--- src/rtl/fp_mul_seq_pkg.sv ---
// Shared single-precision constants, FSM encoding and operand classification
// for the sequential multiplier and the IEEE-754 encoder that follows it.
package fp_mul_seq_pkg;

    localparam int          SP_EXP_BIAS = 127;
    localparam int          HP_EXP_BIAS = 15;
    localparam logic [22:0] QNAN_MANT   = 23'h40_0000;
    localparam logic [7:0]  EXP_MAX     = 8'hFF;

    typedef enum logic [2:0] {
        IDLE,
        UNPACK,
        MULT,
        NORM,
        ROUND,
        DONE
    } state_t;

    typedef enum logic [1:0] {
        SPC_NONE,
        SPC_NAN,
        SPC_INF,
        SPC_ZERO
    } spc_t;

    // Special-case class of an operand pair, highest precedence first.
    // exp=0 counts as zero, so subnormals are flushed here.
    function automatic spc_t classify(input logic [31:0] a, input logic [31:0] b);
        logic nan_a, nan_b, inf_a, inf_b, zero_a, zero_b;
        nan_a  = (a[30:23] == EXP_MAX) && (a[22:0] != 23'd0);
        nan_b  = (b[30:23] == EXP_MAX) && (b[22:0] != 23'd0);
        inf_a  = (a[30:23] == EXP_MAX) && (a[22:0] == 23'd0);
        inf_b  = (b[30:23] == EXP_MAX) && (b[22:0] == 23'd0);
        zero_a = (a[30:23] == 8'd0);
        zero_b = (b[30:23] == 8'd0);
        if (nan_a || nan_b || (inf_a && zero_b) || (inf_b && zero_a))
            return SPC_NAN;
        else if (inf_a || inf_b)
            return SPC_INF;
        else if (zero_a || zero_b)
            return SPC_ZERO;
        else
            return SPC_NONE;
    endfunction

endpackage

--- src/rtl/fp_round_rne.sv ---
// Round-to-nearest-even on a normalised significand {integer part, 23-bit fraction}.
module fp_round_rne (
    input  logic [24:0] sig,
    input  logic        guard,
    input  logic        sticky,
    output logic [22:0] frac,
    output logic        carry
);

    logic        round_up;
    logic [24:0] sum;

    assign round_up = guard & (sticky | sig[0]);
    assign sum      = sig + {24'd0, round_up};
    assign frac     = sum[22:0];
    // The integer part only leaves 2'b01 when rounding carries out of the fraction.
    assign carry    = (sum[24:23] != 2'b01);

endmodule

--- src/rtl/fp_mul_seq.sv ---
// Sequential single-precision multiplier: shift-add significand product, one
// multiplier bit per cycle, then normalise, round-to-nearest-even and pack.
module fp_mul_seq
    import fp_mul_seq_pkg::*;
#(
    parameter int MUL_CYCLES = 24
) (
    input  logic        clk,
    input  logic        rst_n,
    input  logic        start,
    input  logic [31:0] op_a,
    input  logic [31:0] op_b,
    output logic        busy,
    output logic        done,
    output logic        sign,
    output logic [7:0]  exp,
    output logic [22:0] mant,
    output logic        flag_ovf,
    output logic        flag_unf,
    output logic        flag_inv
);

    localparam int CNT_W = $clog2(MUL_CYCLES + 1);

    state_t             state_q, state_d;
    logic               unpack_ph;
    logic [31:0]        a_q, b_q;
    spc_t               spc_q;
    logic               sign_q;
    logic signed [9:0]  exp_q;
    logic [23:0]        mcand_q, mplier_q;
    logic [47:0]        prod_q;
    logic [CNT_W-1:0]   cnt_q;

    logic [24:0]        psum;
    logic [22:0]        rnd_frac;
    logic               rnd_carry;
    logic signed [9:0]  exp_fin;

    // NOTE: every next-state signal gets its default first so no path infers a latch.
    always_comb begin
        state_d = state_q;
        case (state_q)
            IDLE:    if (start) state_d = UNPACK;
            UNPACK:  if (unpack_ph) state_d = (spc_q != SPC_NONE) ? DONE : MULT;
            MULT:    if (cnt_q == CNT_W'(MUL_CYCLES - 1)) state_d = NORM;
            NORM:    state_d = ROUND;
            ROUND:   state_d = DONE;
            DONE:    state_d = IDLE;
            default: state_d = IDLE;
        endcase
    end

    // NOTE: state registers use non-blocking assignments so all flops update together.
    always_ff @(posedge clk or negedge rst_n) begin
        if (!rst_n) state_q <= IDLE;
        else        state_q <= state_d;
    end

    assign busy = (state_q != IDLE);
    assign done = (state_q == DONE);

    // Right-shifting accumulator: add the multiplicand into the upper half when
    // the current multiplier bit is set, then shift the whole product right.
    assign psum = {1'b0, prod_q[47:24]} + {1'b0, (mplier_q[0] ? mcand_q : 24'd0)};

    // After NORM the leading one always sits at bit 46.
    fp_round_rne u_round (
        .sig    (prod_q[47:23]),
        .guard  (prod_q[22]),
        .sticky (|prod_q[21:0]),
        .frac   (rnd_frac),
        .carry  (rnd_carry)
    );

    assign exp_fin = exp_q + $signed({9'd0, rnd_carry});

    always_ff @(posedge clk or negedge rst_n) begin
        if (!rst_n) begin
            unpack_ph <= 1'b0;
            a_q       <= '0;
            b_q       <= '0;
            spc_q     <= SPC_NONE;
            sign_q    <= 1'b0;
            exp_q     <= '0;
            mcand_q   <= '0;
            mplier_q  <= '0;
            prod_q    <= '0;
            cnt_q     <= '0;
            sign      <= 1'b0;
            exp       <= '0;
            mant      <= '0;
            flag_ovf  <= 1'b0;
            flag_unf  <= 1'b0;
            flag_inv  <= 1'b0;
        end else begin
            case (state_q)
                IDLE: if (start) begin
                    a_q       <= op_a;
                    b_q       <= op_b;
                    unpack_ph <= 1'b0;
                    flag_ovf  <= 1'b0;
                    flag_unf  <= 1'b0;
                    flag_inv  <= 1'b0;
                end
                UNPACK: if (!unpack_ph) begin
                    unpack_ph <= 1'b1;
                    spc_q     <= classify(a_q, b_q);
                    sign_q    <= a_q[31] ^ b_q[31];
                    exp_q     <= $signed({2'b00, a_q[30:23]}) + $signed({2'b00, b_q[30:23]})
                                 - 10'(SP_EXP_BIAS);
                    mcand_q   <= {1'b1, a_q[22:0]};
                    mplier_q  <= {1'b1, b_q[22:0]};
                    prod_q    <= '0;
                    cnt_q     <= '0;
                end else begin
                    case (spc_q)
                        SPC_NAN: begin
                            sign     <= 1'b0;
                            exp      <= EXP_MAX;
                            mant     <= QNAN_MANT;
                            flag_inv <= 1'b1;
                        end
                        SPC_INF: begin
                            sign <= sign_q;
                            exp  <= EXP_MAX;
                            mant <= '0;
                        end
                        SPC_ZERO: begin
                            sign <= sign_q;
                            exp  <= '0;
                            mant <= '0;
                        end
                        default: ;
                    endcase
                end
                MULT: begin
                    prod_q   <= {psum, prod_q[23:1]};
                    mplier_q <= {1'b0, mplier_q[23:1]};
                    cnt_q    <= cnt_q + 1'b1;
                end
                NORM: if (prod_q[47]) begin
                    // The bit shifted out is folded into bit 0, which stays inside sticky.
                    prod_q <= {1'b0, prod_q[47:2], prod_q[1] | prod_q[0]};
                    exp_q  <= exp_q + 10'sd1;
                end
                ROUND: begin
                    sign <= sign_q;
                    if (exp_fin >= 10'sd255) begin
                        exp      <= EXP_MAX;
                        mant     <= '0;
                        flag_ovf <= 1'b1;
                    end else if (exp_fin <= 10'sd0) begin
                        exp      <= '0;
                        mant     <= '0;
                        flag_unf <= 1'b1;
                    end else begin
                        exp  <= exp_fin[7:0];
                        mant <= rnd_frac;
                    end
                end
                default: ;
            endcase
        end
    end

endmodule

--- config.mk ---
export PLATFORM = asap7
export DESIGN_NAME = fp_mul_seq
export DESIGN_NICKNAME = d
export VERILOG_FILES = /design/src/rtl/fp_mul_seq_pkg.sv /design/src/rtl/fp_round_rne.sv /design/src/rtl/fp_mul_seq.sv
export SDC_FILE = /design/constraint.sdc
export NUM_CORES = 1
export LEC_CHECK = 0
export BUFFER_PORTS_ARGS = -buffer_cell BUFx2_ASAP7_75t_R
export CELL_PAD_IN_SITES_DETAIL_PLACEMENT = 0
export CELL_PAD_IN_SITES_GLOBAL_PLACEMENT = 1
export CORE_MARGIN = 1.2
export CORE_UTILIZATION = 50
export CORNER = TC
export DETAILED_ROUTE_END_ITERATION = 10
export PLACE_DENSITY = 0.86
export SLEW_MARGIN = 15
export SYNTH_ARGS = -nofsm -noshare
export SYNTH_HDL_FRONTEND = slang
export SYNTH_SLANG_ARGS = --single-unit
--- constraint.sdc ---
# times in ps, capacitances in fF
create_clock -name clk -period 780 [get_ports clk]
set_input_delay 78 -clock clk [delete_from_list [all_inputs] [get_ports clk]]
set_output_delay 78 -clock clk [all_outputs]
set_load 0.5 [all_outputs]
Yosys cells after proc, flatten, opt, wreduce, memory -nomap -nowiden
Cells that the tools add are included.
Storage, ports and cells
  bits in registers: 217
  bits in latches: 0
  RAM bits: 0
  ROM bits: 0
  input bits: 67
  output and inout bits: 37
  word-level logic and storage cells: 139
  memories kept: 0
Operators by class
  $add $sub $neg: 7
  multiply operators: 0
  div/mod/pow operators: 0
  $lt $le $gt $ge: 2
  equality and inequality tests: 23
  shift operators: 0
  mux-type cells: 42
  bitwise gates (word level): 5
  reductions and logical operators: 42
Operators by type and width (count)
  $pmux 48 s3: 1
  $pmux 23 s2: 2
  $mux 23: 3
  $mux 24: 2
  $mux 48: 1
  $pmux 24 s2: 1
  $mux 47: 1
  $logic_not 23->1: 2
  $reduce_bool 23->1: 2
  $pmux 8 s2: 2
  $add 24x24->25: 1
  $add 25x1->25: 1
  $mux 8: 3
  $reduce_or 22->1: 1
  $mux 10: 2
  $pmux 10 s2: 1
  $ne 2x2->1 const B: 9
  $reduce_and 3->1: 6
  $eq 8x8->1 const B: 2
  $logic_not 8->1: 2
  $pmux 3 s5: 1
  $mux 3: 4
  $pmux 1 s2: 6
  $reduce_bool 2->1: 6
  31 further kinds: 59

Depth between registers and ports, before layout
Gate-level depths: netlist of the first run.
  depth after elaboration: 10
  depth in mapped cells: 18
  mapped depth without buffers: 16

Cells and area by module
Synthesis of the first run repeated with hierarchy kept, for this count alone.
Unflattened totals
  cell total of the unflattened synthesis: 1266
  area total of the unflattened synthesis: 189.409 um^2
Modules (own cells, without submodules)
  fp_mul_seq: times used 1, cells each 1203, area an instance 181.579 um^2, seq. area each 82.260 um^2
  fp_round_rne: times used 1, cells each 63, area an instance 7.829 um^2, seq. area each 0.000 um^2

Worst setup path after synthesis of the first run
Ideal clock, no wire load.
  path type: reg-to-reg
  start: register mplier_q[0]
  end: register prod_q[44]
  setup time: 19.0 ps
  data arrival time: 625.1 ps
  required time: 761.0 ps
  path slack: 135.9 ps
  stages on the path, launching flop included: 19
  path buffers: 5
  clock period less this slack: 644.1 ps
  cells stage by stage: DFFASRHQNx1 BUFx2 BUFx2 BUFx2 BUFx2 BUFx2 NOR2x1 FAx1 FAx1 INVx1 AO21x1 AOI221x1 OA211x2 OAI21x1 NAND3x1 NAND3x1 AND3x1 OA211x2 OA31x2
Between the ends
  cells in the longest elaborated chain, start to end: 3
Ends and longest elaborated chain
  from (decl): RTL line fp_mul_seq.sv:31  | logic [23:0] mcand_q, mplier_q;
  from (signal assigned): RTL line fp_mul_seq.sv:113  | mplier_q <= {1'b1, b_q[22:0]};
  from (signal assigned): RTL line fp_mul_seq.sv:139  | mplier_q <= {1'b0, mplier_q[23:1]};
  $mux 24: RTL line fp_mul_seq.sv:65  | assign psum = {1'b0, prod_q[47:24]} + {1'b0, (mplier_q[0] ? mcand_q : 24'd0)};
  $add 24x24->25: RTL line fp_mul_seq.sv:65
  $pmux 48 s3: RTL line fp_mul_seq.sv:97  | case (state_q)
  to (signal assigned): RTL line fp_mul_seq.sv:138  | prod_q <= {psum, prod_q[23:1]};
  to (signal assigned): RTL line fp_mul_seq.sv:144  | prod_q <= {1'b0, prod_q[47:2], prod_q[1] | prod_q[0]};
  to (decl): RTL line fp_mul_seq.sv:32  | logic [47:0] prod_q;
Every way passes these cells.
A chain may end at the register's enable or synchronous reset.

Worst setup path after layout of the first run
Ends and elaborated chain as after synthesis.

==> run metrics, run 1 <==
GRT Util Overall 9.592%; routed vias 12850; M4 WL 358 µm; DRT M2 WL 1533 µm; Seq cells post-synth 217; most frequent cells in the layout 217 x DFFASRHQNx1, 217 x TIEHIx1, 175 x BUFx2; worst setup margin 222.3 ps; Die Span X 21.64 µm; ANT nets after route 0; largest cells by area after synthesis DFFASRHQNx1 44%, AO21x1 5.1%, NOR2x1 5.0%, BUFx2 3.5%, XNOR2x2 3.4%; register area share after synthesis 44.44%; Synth top area share 44.44%; Hold-fix buffers, CTS 65; min Tclk post-route 557.7 ps; CTS tree done; Initial Util 51.09%; CP Max Fanout 35; Max Slew Vio Count 0; Main synth FF type DFFASRHQNx1; MaxCap Viol Count 0; RSZ-0062 raised after global routing no; Post-Route WL 3740 µm; setup TNS 0 ps; largest family of logic cells by synthesized area compound AO/OA/AOI/OAI gates; P&R area growth vs syn 15.36%; largest net degree at the start of global routing 129; largest area contributor in the netlist DFFASRHQNx1; hold crit path type in -> async; Peak supply drop 0.003088 V; Cell Pwr Density 9061 nW/µm²; total CTS buffers 27; final setup violation count 0; vias in the first global route 11780; RePlAce Congestion 0.5752; Yosys cell types 45; Place WS 222.5 ps; Layout Cells excl Fill 1743; Post-Syn Instances 1250; first-pass GRT wire length 5994 µm; DR WL/cell 2.146 µm; Max clock buf depth 3; XOR/XNOR Fraction of Synth Area 4.962%; Synth async-reset ratio 100.0%; CTS H-tree depth 1; Tightest Pin Transition 254.4 ps; syn avg cell area 0.1481 µm²; CTS Sinks 217; post-CTS sizing 0; Startpoint Class flip-flop; Setup crit end kind flip-flop; Worst EP required 863 ps; Final Net Count 1657; clock skew 8.177 ps; I/O Buffers 103; Max Freq 1793 MHz; IO Pins 104; DRT iter0 DRCs 312; Cell Rows 70; post-route DRC violation count 0; GRT overflow 0; layout cell share with drive strength beyond 1 28.57%; final worst-path cycle share 71.50%; mapped cell area 185.1 µm²; Compound-Gate Fraction of Synth Area 24.01%; simple-gate share of the synthesized area 18.88%; Die Area 468.3 µm²; CORE AREA 362.3 µm²; Setup CP Type reg -> reg; Skew-Pair Late Insertion Delay 101 ps; die height 21.64 µm; DRT Pass-1 Iters 4; clock root cell BUFx4; status completed; M3 wire length 1740 µm; Highest Signal Layer M5; Pleak 142.5 nW; final HPWL from detailed placement 2722 µm; Worst-path clk slew 15 ps; final hold violations 0; worst endpoint data arrival time 640 ps; Reg area 82.26 µm²; Via-to-Cell Ratio 7.373; Filler cells 1904; Multi-input gate area 91.53 µm²; area share of fa/ha/maj cells after synthesis 1.591%; Ant. Diodes 0; Placed Instances 1625; setup bufs post-CTS 0; Max-slew headroom 20.51%; yosys warns 1
[per-stage QoR]
stage | utilization (%) | hold WS [ps] | total power [mW] | cell area, µm²
2_1_floorplan | - | 54.25 | 1.520 | 194.6
3_3_place_gp | 55.24 | 55.57 | 1.614 | 200.1
3_5_place_dp | 55.24 | 56.16 | 1.624 | 200.1
4_1_cts | 58.68 | 5.473 | 1.932 | 212.6
5_1_grt | 58.94 | 6.499 | 2.012 | 213.6
6_report | 58.94 | 13.53 | 1.935 | 213.6
[critical path, cell delays in order, from the launching register on]
cell,delay (ps)
DFFASRHQNx1,54
BUFx3,56
NOR2x1,36
FAx1,58
FAx1,50
INVx1,34
AO21x1,26
AOI221x1,15
OA211x2,43
OAI21x1,21
NAND3x1,21
NAND3x1,27
AND3x1,37
OA211x2,30
OA31x2,28
[logic make-up after synthesis]
logic type | Yosys count
adders and majority gates | 18
other | 1
buffers and inverters | 191
DFF | 217
xor gates and xnor gates | 57
and+or+nand+nor | 380
AOI/OAI and AO/OA | 386
[power breakdown]
| group | total, mW | switching [mW] | internal (mW) |
|---|---|---|---|
| sequential | 0.693 | 0.200 | 0.494 |
| clock | 0.303 | 0.120 | 0.183 |
| combinational | 0.938 | 0.455 | 0.483 |
[flip-flops by register name (all words and copies together), names as in the netlist, 2 cells and up]
signal and count:
mcand_q 24, exp 8, exp_q 10, mant 23, mplier_q 24, prod_q 48
state_q 3, a_q 32, b_q 32, spc_q 2, cnt_q 5
[path summary, 6_finish.rpt]
path | start | end | slack (ps) | cells after the start
max | mplier_q[0]$_DFFE_PN0P_ | prod_q[44]$_DFFE_PN0P_ | 222 | 14
min | rst_n | mant[13]$_DFFE_PN0P_ | 14 | 3
max reg2reg | mplier_q[0]$_DFFE_PN0P_ | prod_q[44]$_DFFE_PN0P_ | 222 | 14
min reg2reg | mplier_q[10]$_DFFE_PN0P_ | mplier_q[10]$_DFFE_PN0P_ | 56 | 1
max in group asynchronous | rst_n | mplier_q[0]$_DFFE_PN0P_ | 576 | 4
min in group clk | op_b[12] | b_q[12]$_DFFE_PN0P_ | 14 | 3
[final cells by class]
type                    instances  share of cell area, %
clock buffers                  47                  3.509
clock inverters                 3                 0.1092
inverters                      98                  2.007
multi-input cells             841                  42.86
flip-flops and latches        217                  38.52
well taps                     140                  1.912
tie cells                     217                  4.445
repair buffers                180                  6.636
[metal layers]
layer	vias to the layer above	global-route usage, %
M1	4814	-
M2	7262	25.12
M3	684	18.11
M4	91	2.138
M5	0	1.858
M6	0	0
M7	-	0
[cells in the mapped netlist, types with 29 or more instances]
cell type and number:
DFFASRHQNx1 217, AO21x1 107, NOR2x1 105, INVx1 98, BUFx2 88, NAND2x1 58
OA21x2 53, OAI21x1 52, AND3x1 49, OR2x2 43, OR3x1 42, XNOR2x2 39
AOI21x1 37, AO32x1 33, OAI22x1 29
Note: power is estimated with default switching activity, not from simulation.
==> run 2: changes to the inputs <==
--- a/config.mk
+++ b/config.mk
@@ -9,10 +9,10 @@
 export CELL_PAD_IN_SITES_DETAIL_PLACEMENT = 0
 export CELL_PAD_IN_SITES_GLOBAL_PLACEMENT = 1
 export CORE_MARGIN = 1.2
-export CORE_UTILIZATION = 50
+export CORE_UTILIZATION = 45
 export CORNER = TC
 export DETAILED_ROUTE_END_ITERATION = 10
-export PLACE_DENSITY = 0.86
+export PLACE_DENSITY = 0.82
 export SLEW_MARGIN = 15
 export SYNTH_ARGS = -nofsm -noshare
 export SYNTH_HDL_FRONTEND = slang
==> constraint.sdc (replaced) <==
# times in ps, capacitances in fF
create_clock -name clk -period 480 [get_ports clk]
set_input_delay 48 -clock clk [delete_from_list [all_inputs] [get_ports clk]]
set_output_delay 48 -clock clk [all_outputs]
set_load 0.5 [all_outputs]
==> run 2 against run 1 <==
Compared with the run above: first-iteration DRC count is 30% higher; via count is 6.7% higher; core utilization is 1.9 points lower; clock power is 66% higher; cell area is 7.8% higher; routed wire length is 5.7% higher; global-route usage is 0.31 points lower; sequential power is 50% higher; die area is 9.9% higher; flip-flop and latch count stayed put; worst hold slack worse by 2.5 ps; critical path depth is 1 lower.
==> run metrics, run 2 (synthesis results as in run 1) <==
Post-Route WL 3952 µm; ANT nets after route 0; DRT M2 WL 1599 µm; Worst Path Buf+Inv 3; Final Net Count 1861; RePlAce Congestion 0.5558; commonest non-fill, non-tap cell in the layout BUFx2; Initial Util 45.88%; number of flip-flops in the largest register 48; post-route DRC violation count 0; slowest cell delay on critical path 64 ps; largest register by flop count prod_q; GRT overflow 0; Max Slew Vio Count 0; DRT iter0 DRCs 407; GRT Util Overall 9.283%; CTS H-tree depth 1; Internal Power 2.053 mW; final HPWL from detailed placement 2851 µm; most frequent cells in the layout 304 x BUFx2, 217 x DFFASRHQNx1, 217 x TIEHIx1; Die Area 514.5 µm²; Cell Rows 74; CP Max Fanout 60; first-pass GRT wire length 6360 µm; combinational power share 54.1%; clock skew 12.05 ps; clock share of power 15.0%; RSZ-0062 raised after global routing yes; final instance area 230.1 µm²; DR WL/cell 2.024 µm; vias in the first global route 12550; worst endpoint data arrival time 547 ps; Top delay family on crit path compound AO/OA/AOI/OAI gates; Switching Fraction 38.88%; Peak supply drop 0.004023 V; min Tclk post-route 471.3 ps; total CTS buffers 28; Filler cells 2131; Max-slew headroom 18.60%; Setup CP Type reg -> reg; Pleak 161.0 nW; Startpoint Class flip-flop; P&R area growth vs syn 24.31%; Worst EP required 556 ps; clock root cell BUFx4; Max clock buf depth 3; DRT Pass-1 Iters 4; I/O Buffers 103; sequential power share 30.9%; IO Pins 104; CTS tree done; Skew-Pair Late Insertion Delay 107 ps; top flop regs prod_q (48), a_q (32), b_q (32); Cell Pwr Density 14600 nW/µm²; Reg area 82.26 µm²; Tightest Pin Transition 260.5 ps; Multi-input gate area 91.97 µm²; status completed; final setup violation count 0; M3 wire length 1916 µm; largest net degree at the start of global routing 84; Setup crit end kind flip-flop; final worst-path cycle share 98.18%; placed cell area 206.9 µm²; crit-path cells BUFx6f > BUFx3 > BUFx12f > NOR2x2 > XNOR2x2 > AND2x2 > AO32x1 > AO32x1 > AO31x2 > AO21x2 > OR4x1 > AND4x1 > AOI21x1; layout cell share with drive strength beyond 1 36.90%; routed vias 13710; MaxCap Viol Count 0; most used cell, CP AO32x1; final hold violations 0; Slowest cell on crit path DFFASRHQNx1; Via-to-Cell Ratio 7.019; Net Sw Power 1.306 mW; Die Span X 22.68 µm; Ant. Diodes 0; CTS Sinks 217; CORE AREA 403.5 µm²; die height 22.68 µm; hold crit path type in -> reg; Max Freq 2122 MHz; setup TNS 0 ps; Worst-path clk slew 15 ps; M4 WL 354 µm
run 2: changes by cell type in the layout (fill, tap and decap cells not counted), moves of 2 or more:
cell	previous run	this run
BUFx3	7	77
BUFx6f	3	5
NOR2x2	1	4
BUFx2	175	304
NOR2x1	105	102
BUFx24	2	0
BUFx8	30	34
run 2: cell type report:
cell class / instances / share of cell area, %
clock buffers: 47 / 3.333
repair buffers: 383 / 12.91
multi-input cells: 841 / 39.97
tie cells: 217 / 4.125
inverters: 98 / 1.863
clock inverters: 2 / 0.1837
flip-flops and latches: 217 / 35.75
well taps: 148 / 1.875
run 2: per-stage QoR:
stage / hold slack, ps / setup slack (ps) / util (%) / power, mW / cells
6_report: 11.08 / 8.735 / 57.03 / 3.359 / 1953
5_1_grt: 1.500 / -6.360 / 57.03 / 3.497 / 1953
4_1_cts: 4.489 / 1.334 / 56.89 / 3.355 / 1950
3_5_place_dp: 56.25 / -2.483 / 51.28 / 2.739 / 1703
3_3_place_gp: 55.74 / 3.813 / 51.28 / 2.720 / 1703
2_1_floorplan: 26.84 / -75.18 / - / 2.494 / 1466
run 2: repair_timing:
| item | 4_1_cts | 5_1_grt |
|---|---|---|
| endpoints found under the setup margin | 21 | 27 |
| pin swaps | 1 | 14 |
| setup buffers | 1 | 2 |
| hold buffers | 197 | 1 |
| hold endpoints to repair | 150 | 1 |
run 2: tightest hold or removal path, cell delays in order:
cell,delay [ps]
BUFx2,15
BUFx2,17
BUFx2,17
AO21x1,19
BUFx2,17
run 2: per-layer routing:
metal	part of all wire (%)	up-vias	GRT usage (%)
M3	48	712	18.68
M5	2.1	0	1.307
M6	0	0	0
M2	40	7696	23.24
M1	-	5218	-
M4	9.0	83	2.138
M7	0	-	0
run 2: final timing paths:
path                                           end                    start  cells past startpoint  slack (ps)
max in group asynchronous      b_q[17]$_DFFE_PN0P_                    rst_n                      5         392
setup reg to reg            prod_q[45]$_DFFE_PN0P_  mplier_q[0]$_DFFE_PN0P_                     13           9
hold / removal                  a_q[5]$_DFFE_PN0P_                  op_a[5]                      5          11
hold reg to reg            mplier_q[9]$_DFFE_PN0P_  mplier_q[9]$_DFFE_PN0P_                      1          56
setup / recovery            prod_q[45]$_DFFE_PN0P_  mplier_q[0]$_DFFE_PN0P_                     13           9
min in group asynchronous  mcand_q[23]$_DFFE_PN0P_                    rst_n                      5          12
run 2: power groups by stage:
stage / sequential (mW) / combinational [mW] / clock (mW)
floorplan: 0.995 / 1.50 / 0
global route: 1.06 / 1.91 / 0.529
detailed placement: 1.05 / 1.69 / 0
CTS: 1.04 / 1.81 / 0.508
global placement: 1.04 / 1.68 / 0
finish: 1.04 / 1.82 / 0.502
==> run 3: changes to the inputs <==
--- a/config.mk
+++ b/config.mk
@@ -5,11 +5,12 @@
 export SDC_FILE = /design/constraint.sdc
 export NUM_CORES = 1
 export LEC_CHECK = 0
+export ABC_AREA = 1
 export BUFFER_PORTS_ARGS = -buffer_cell BUFx2_ASAP7_75t_R
 export CELL_PAD_IN_SITES_DETAIL_PLACEMENT = 0
 export CELL_PAD_IN_SITES_GLOBAL_PLACEMENT = 1
 export CORE_MARGIN = 1.2
-export CORE_UTILIZATION = 45
+export CORE_UTILIZATION = 44
 export CORNER = TC
 export DETAILED_ROUTE_END_ITERATION = 10
 export PLACE_DENSITY = 0.82
==> run 3 against run 2 <==
Compared with the run above: routed wire length grew 0.18%; total power shrank 0.59%; register-to-register slack gained 11 ps; flip-flop and latch count is the same; largest power group unchanged; highest routed layer unchanged.
==> run metrics, run 3 <==
Synth top area share 42.73%; slowest cell delay on critical path 64 ps; CTS Sinks 217; mapped cell area 192.5 µm²; Max Freq 2173 MHz; layout cell share with drive strength beyond 1 25.76%; DR WL/cell 1.860 µm; CTS tree done; P&R area growth vs syn 20.74%; Max-slew headroom 46.47%; Cell Rows 76; Final Net Count 2031; total CTS buffers 27; syn avg cell area 0.1307 µm²; Worst-path clk slew 16 ps; commonest non-fill, non-tap cell in the layout INVx1; RSZ-0062 raised after global routing no; largest register by flop count prod_q; Placed Instances 1928; CTS H-tree depth 1; final hold violations 0; final HPWL from detailed placement 2978 µm; status completed; final worst-path cycle share 95.89%; IO Pins 104; most used cell, CP FAx1; GRT Util Overall 8.797%; I/O Buffers 103; die height 23.32 µm; Filler cells 2292; combinational power share 56.1%; Startpoint Class flip-flop; Net Sw Power 1.401 mW; largest net degree at the start of global routing 119; Pleak 161.2 nW; routed vias 14320; number of flip-flops in the largest register 48; largest area contributor in the netlist DFFASRHQNx1; Initial Util 45.01%; register area share after synthesis 42.73%; Synth async-reset ratio 100.0%; Worst EP required 558 ps; CP Max Fanout 2; clock skew 9.613 ps; area share of fa/ha/maj cells after synthesis 0.9164%; vias in the first global route 12920; Tightest Pin Transition 171.3 ps; yosys warns 1; DRT iter0 DRCs 342; clock root cell BUFx4; final setup violation count 0; CORE AREA 427.7 µm²; Die Span X 23.32 µm; Cell Pwr Density 14370 nW/µm²; Post-Route WL 3959 µm; top flop regs prod_q (48), a_q (32), b_q (32); simple-gate share of the synthesized area 20.26%; GRT overflow 0; post-route DRC violation count 0; setup TNS 0 ps; Setup crit end kind flip-flop; DRT Pass-1 Iters 4; Seq cells post-synth 217; Internal Power 1.939 mW; Setup CP Type reg -> reg; largest family of logic cells by synthesized area compound AO/OA/AOI/OAI gates; largest cells by area after synthesis DFFASRHQNx1 43%, AO21x1 8.3%, INVx1 6.3%, NAND2x1 4.9%, NOR2x1 4.8%; Post-Syn Instances 1473; Switching Fraction 41.94%; crit-path cells XOR2x2 > INVx2 > NOR2x2 > FAx1 > INVx1 > FAx1 > INVx1 > FAx1 > INVx1 > FAx1 > FAx1 > FAx1 > AND3x1 > OA21x2 > AO21x1 > AO22x1; Compound-Gate Fraction of Synth Area 24.07%; min Tclk post-route 460.3 ps; Max clock buf depth 3; Layout Cells excl Fill 2128; synth cell count leaders 278 x INVx1, 217 x DFFASRHQNx1, 183 x AO21x1, 108 x NAND2x1, 106 x NOR2x1; Skew-Pair Late Insertion Delay 102 ps; Die Area 543.7 µm²; Yosys cell types 39; ANT nets after route 0; first-pass GRT wire length 6395 µm; most frequent cells in the layout 277 x INVx1, 261 x BUFx2, 217 x DFFASRHQNx1, 217 x TIEHIx1, 183 x AO21x1; clock share of power 13.6%; Main synth FF type DFFASRHQNx1; Max Slew Vio Count 0; Slowest cell on crit path DFFASRHQNx1; XOR/XNOR Fraction of Synth Area 2.757%; top-count cell post-synth INVx1; Ant. Diodes 0; Via-to-Cell Ratio 6.728; MaxCap Viol Count 0; sequential power share 30.3%; RePlAce Congestion 0.5725; worst endpoint data arrival time 538 ps; Peak supply drop 0.004611 V; hold crit path type in -> reg
## run 3: cell count changes in the layout (fill, tap and decap cells not counted), moves of 23 or more
| cell | delta |
|---|---|
| BUFx2 | -43 |
| BUFx3 | -28 |
| INVx1 | +179 |
| OR2x2 | -40 |
| AND3x1 | +43 |
| NAND2x1 | +50 |
| OA22x2 | -23 |
| AND2x2 | +26 |
| OAI22x1 | -26 |
| XNOR2x2 | -37 |
| AO21x1 | +77 |
| AO22x1 | +24 |
## run 3: cells by family (layout without fill, tap and decap cells)
family | after synthesis | in the layout
buffers and inverters | 347 | 634
AND/OR/NAND/NOR | 426 | 426
XOR/XNOR | 33 | 33
flip-flops | 217 | 217
other | 1 | 217
adder cells (fa/ha/maj) | 9 | 9
AO/OA/AOI/OAI | 440 | 440
## run 3: final cells by class
cell class,instances,area [µm²],area share [%]
Sequential cell,217,82.26,35.39
Clock buffer,47,6.896,2.967
Multi-Input combinational cell,908,92.47,39.78
Tie cell,217,9.492,4.083
Clock inverter,2,0.1458,0.06272
Tap cell,152,4.432,1.907
Inverter,279,12.28,5.281
Timing Repair Buffer,306,24.48,10.53
## run 3: final timing paths
kind	from	endpoint	slack (ps)	cells after the start
max reg2reg	a_q[24]$_DFFE_PN0P_	exp_q[8]$_DFFE_PN0P_	20	16
min	op_b[13]	b_q[13]$_DFFE_PN0P_	12	5
min reg2reg	exp_q[9]$_DFFE_PN0P_	exp_q[9]$_DFFE_PN0P_	59	1
max in group asynchronous	rst_n	flag_ovf$_DFFE_PN0P_	339	8
min in group asynchronous	rst_n	a_q[9]$_DFFE_PN0P_	14	6
max	a_q[24]$_DFFE_PN0P_	exp_q[8]$_DFFE_PN0P_	20	16
## run 3: metrics by stage
| stage | hold WS, ps | utilization, % | total power [mW] | worst slack (ps) | instance area [µm²] |
|---|---|---|---|---|---|
| 2_1_floorplan | 26.84 | - | 2.575 | 25.86 | 202.0 |
| 3_3_place_gp | 58.46 | 49.85 | 2.834 | 15.24 | 213.2 |
| 3_5_place_dp | 58.47 | 49.85 | 2.853 | 7.417 | 213.2 |
| 4_1_cts | 0.1628 | 53.90 | 3.339 | 2.049 | 230.5 |
| 5_1_grt | 3.675 | 54.35 | 3.485 | 3.437 | 232.4 |
| 6_report | 12.21 | 54.35 | 3.340 | 19.72 | 232.4 |
## run 3: layer usage
metal / part of all wire, % / up-vias / wire length [µm] / global-route usage [%]
M5: 2.3 / 0 / 93 / 1.326
M2: 42 / 7960 / 1647 / 22.96
M4: 8.9 / 86 / 351 / 1.710
M3: 47 / 711 / 1866 / 17.11
M1: - / 5561 / - / -
M6: 0 / 0 / 0 / 0
M7: 0 / - / 0 / 0
## run 3: power by group through the flow
stage | clock [mW] | combinational, mW | sequential (mW)
after detailed placement | 0 | 1.83 | 1.02
after CTS | 0.460 | 1.87 | 1.01
after global routing | 0.480 | 1.98 | 1.03
after global placement | 0 | 1.81 | 1.02
final | 0.455 | 1.87 | 1.01
after floorplan | 0 | 1.56 | 1.02
## run 3: what timing repair did
item	CTS	global route
endpoints found under the hold margin	247	63
gates resized for setup	0	2
hold buffers	141	6
setup buffers	0	1
setup endpoints to repair	0	2
## run 3: critical path: cells and delay by family, from the launching register on
family,cells,cell delay (ps)
adder cells (fa/ha/maj),6,168
flip-flops,1,64
XOR/XNOR,1,32
buffers and inverters,4,63
AO/OA/AOI/OAI,3,61
AND/OR/NAND/NOR,2,47
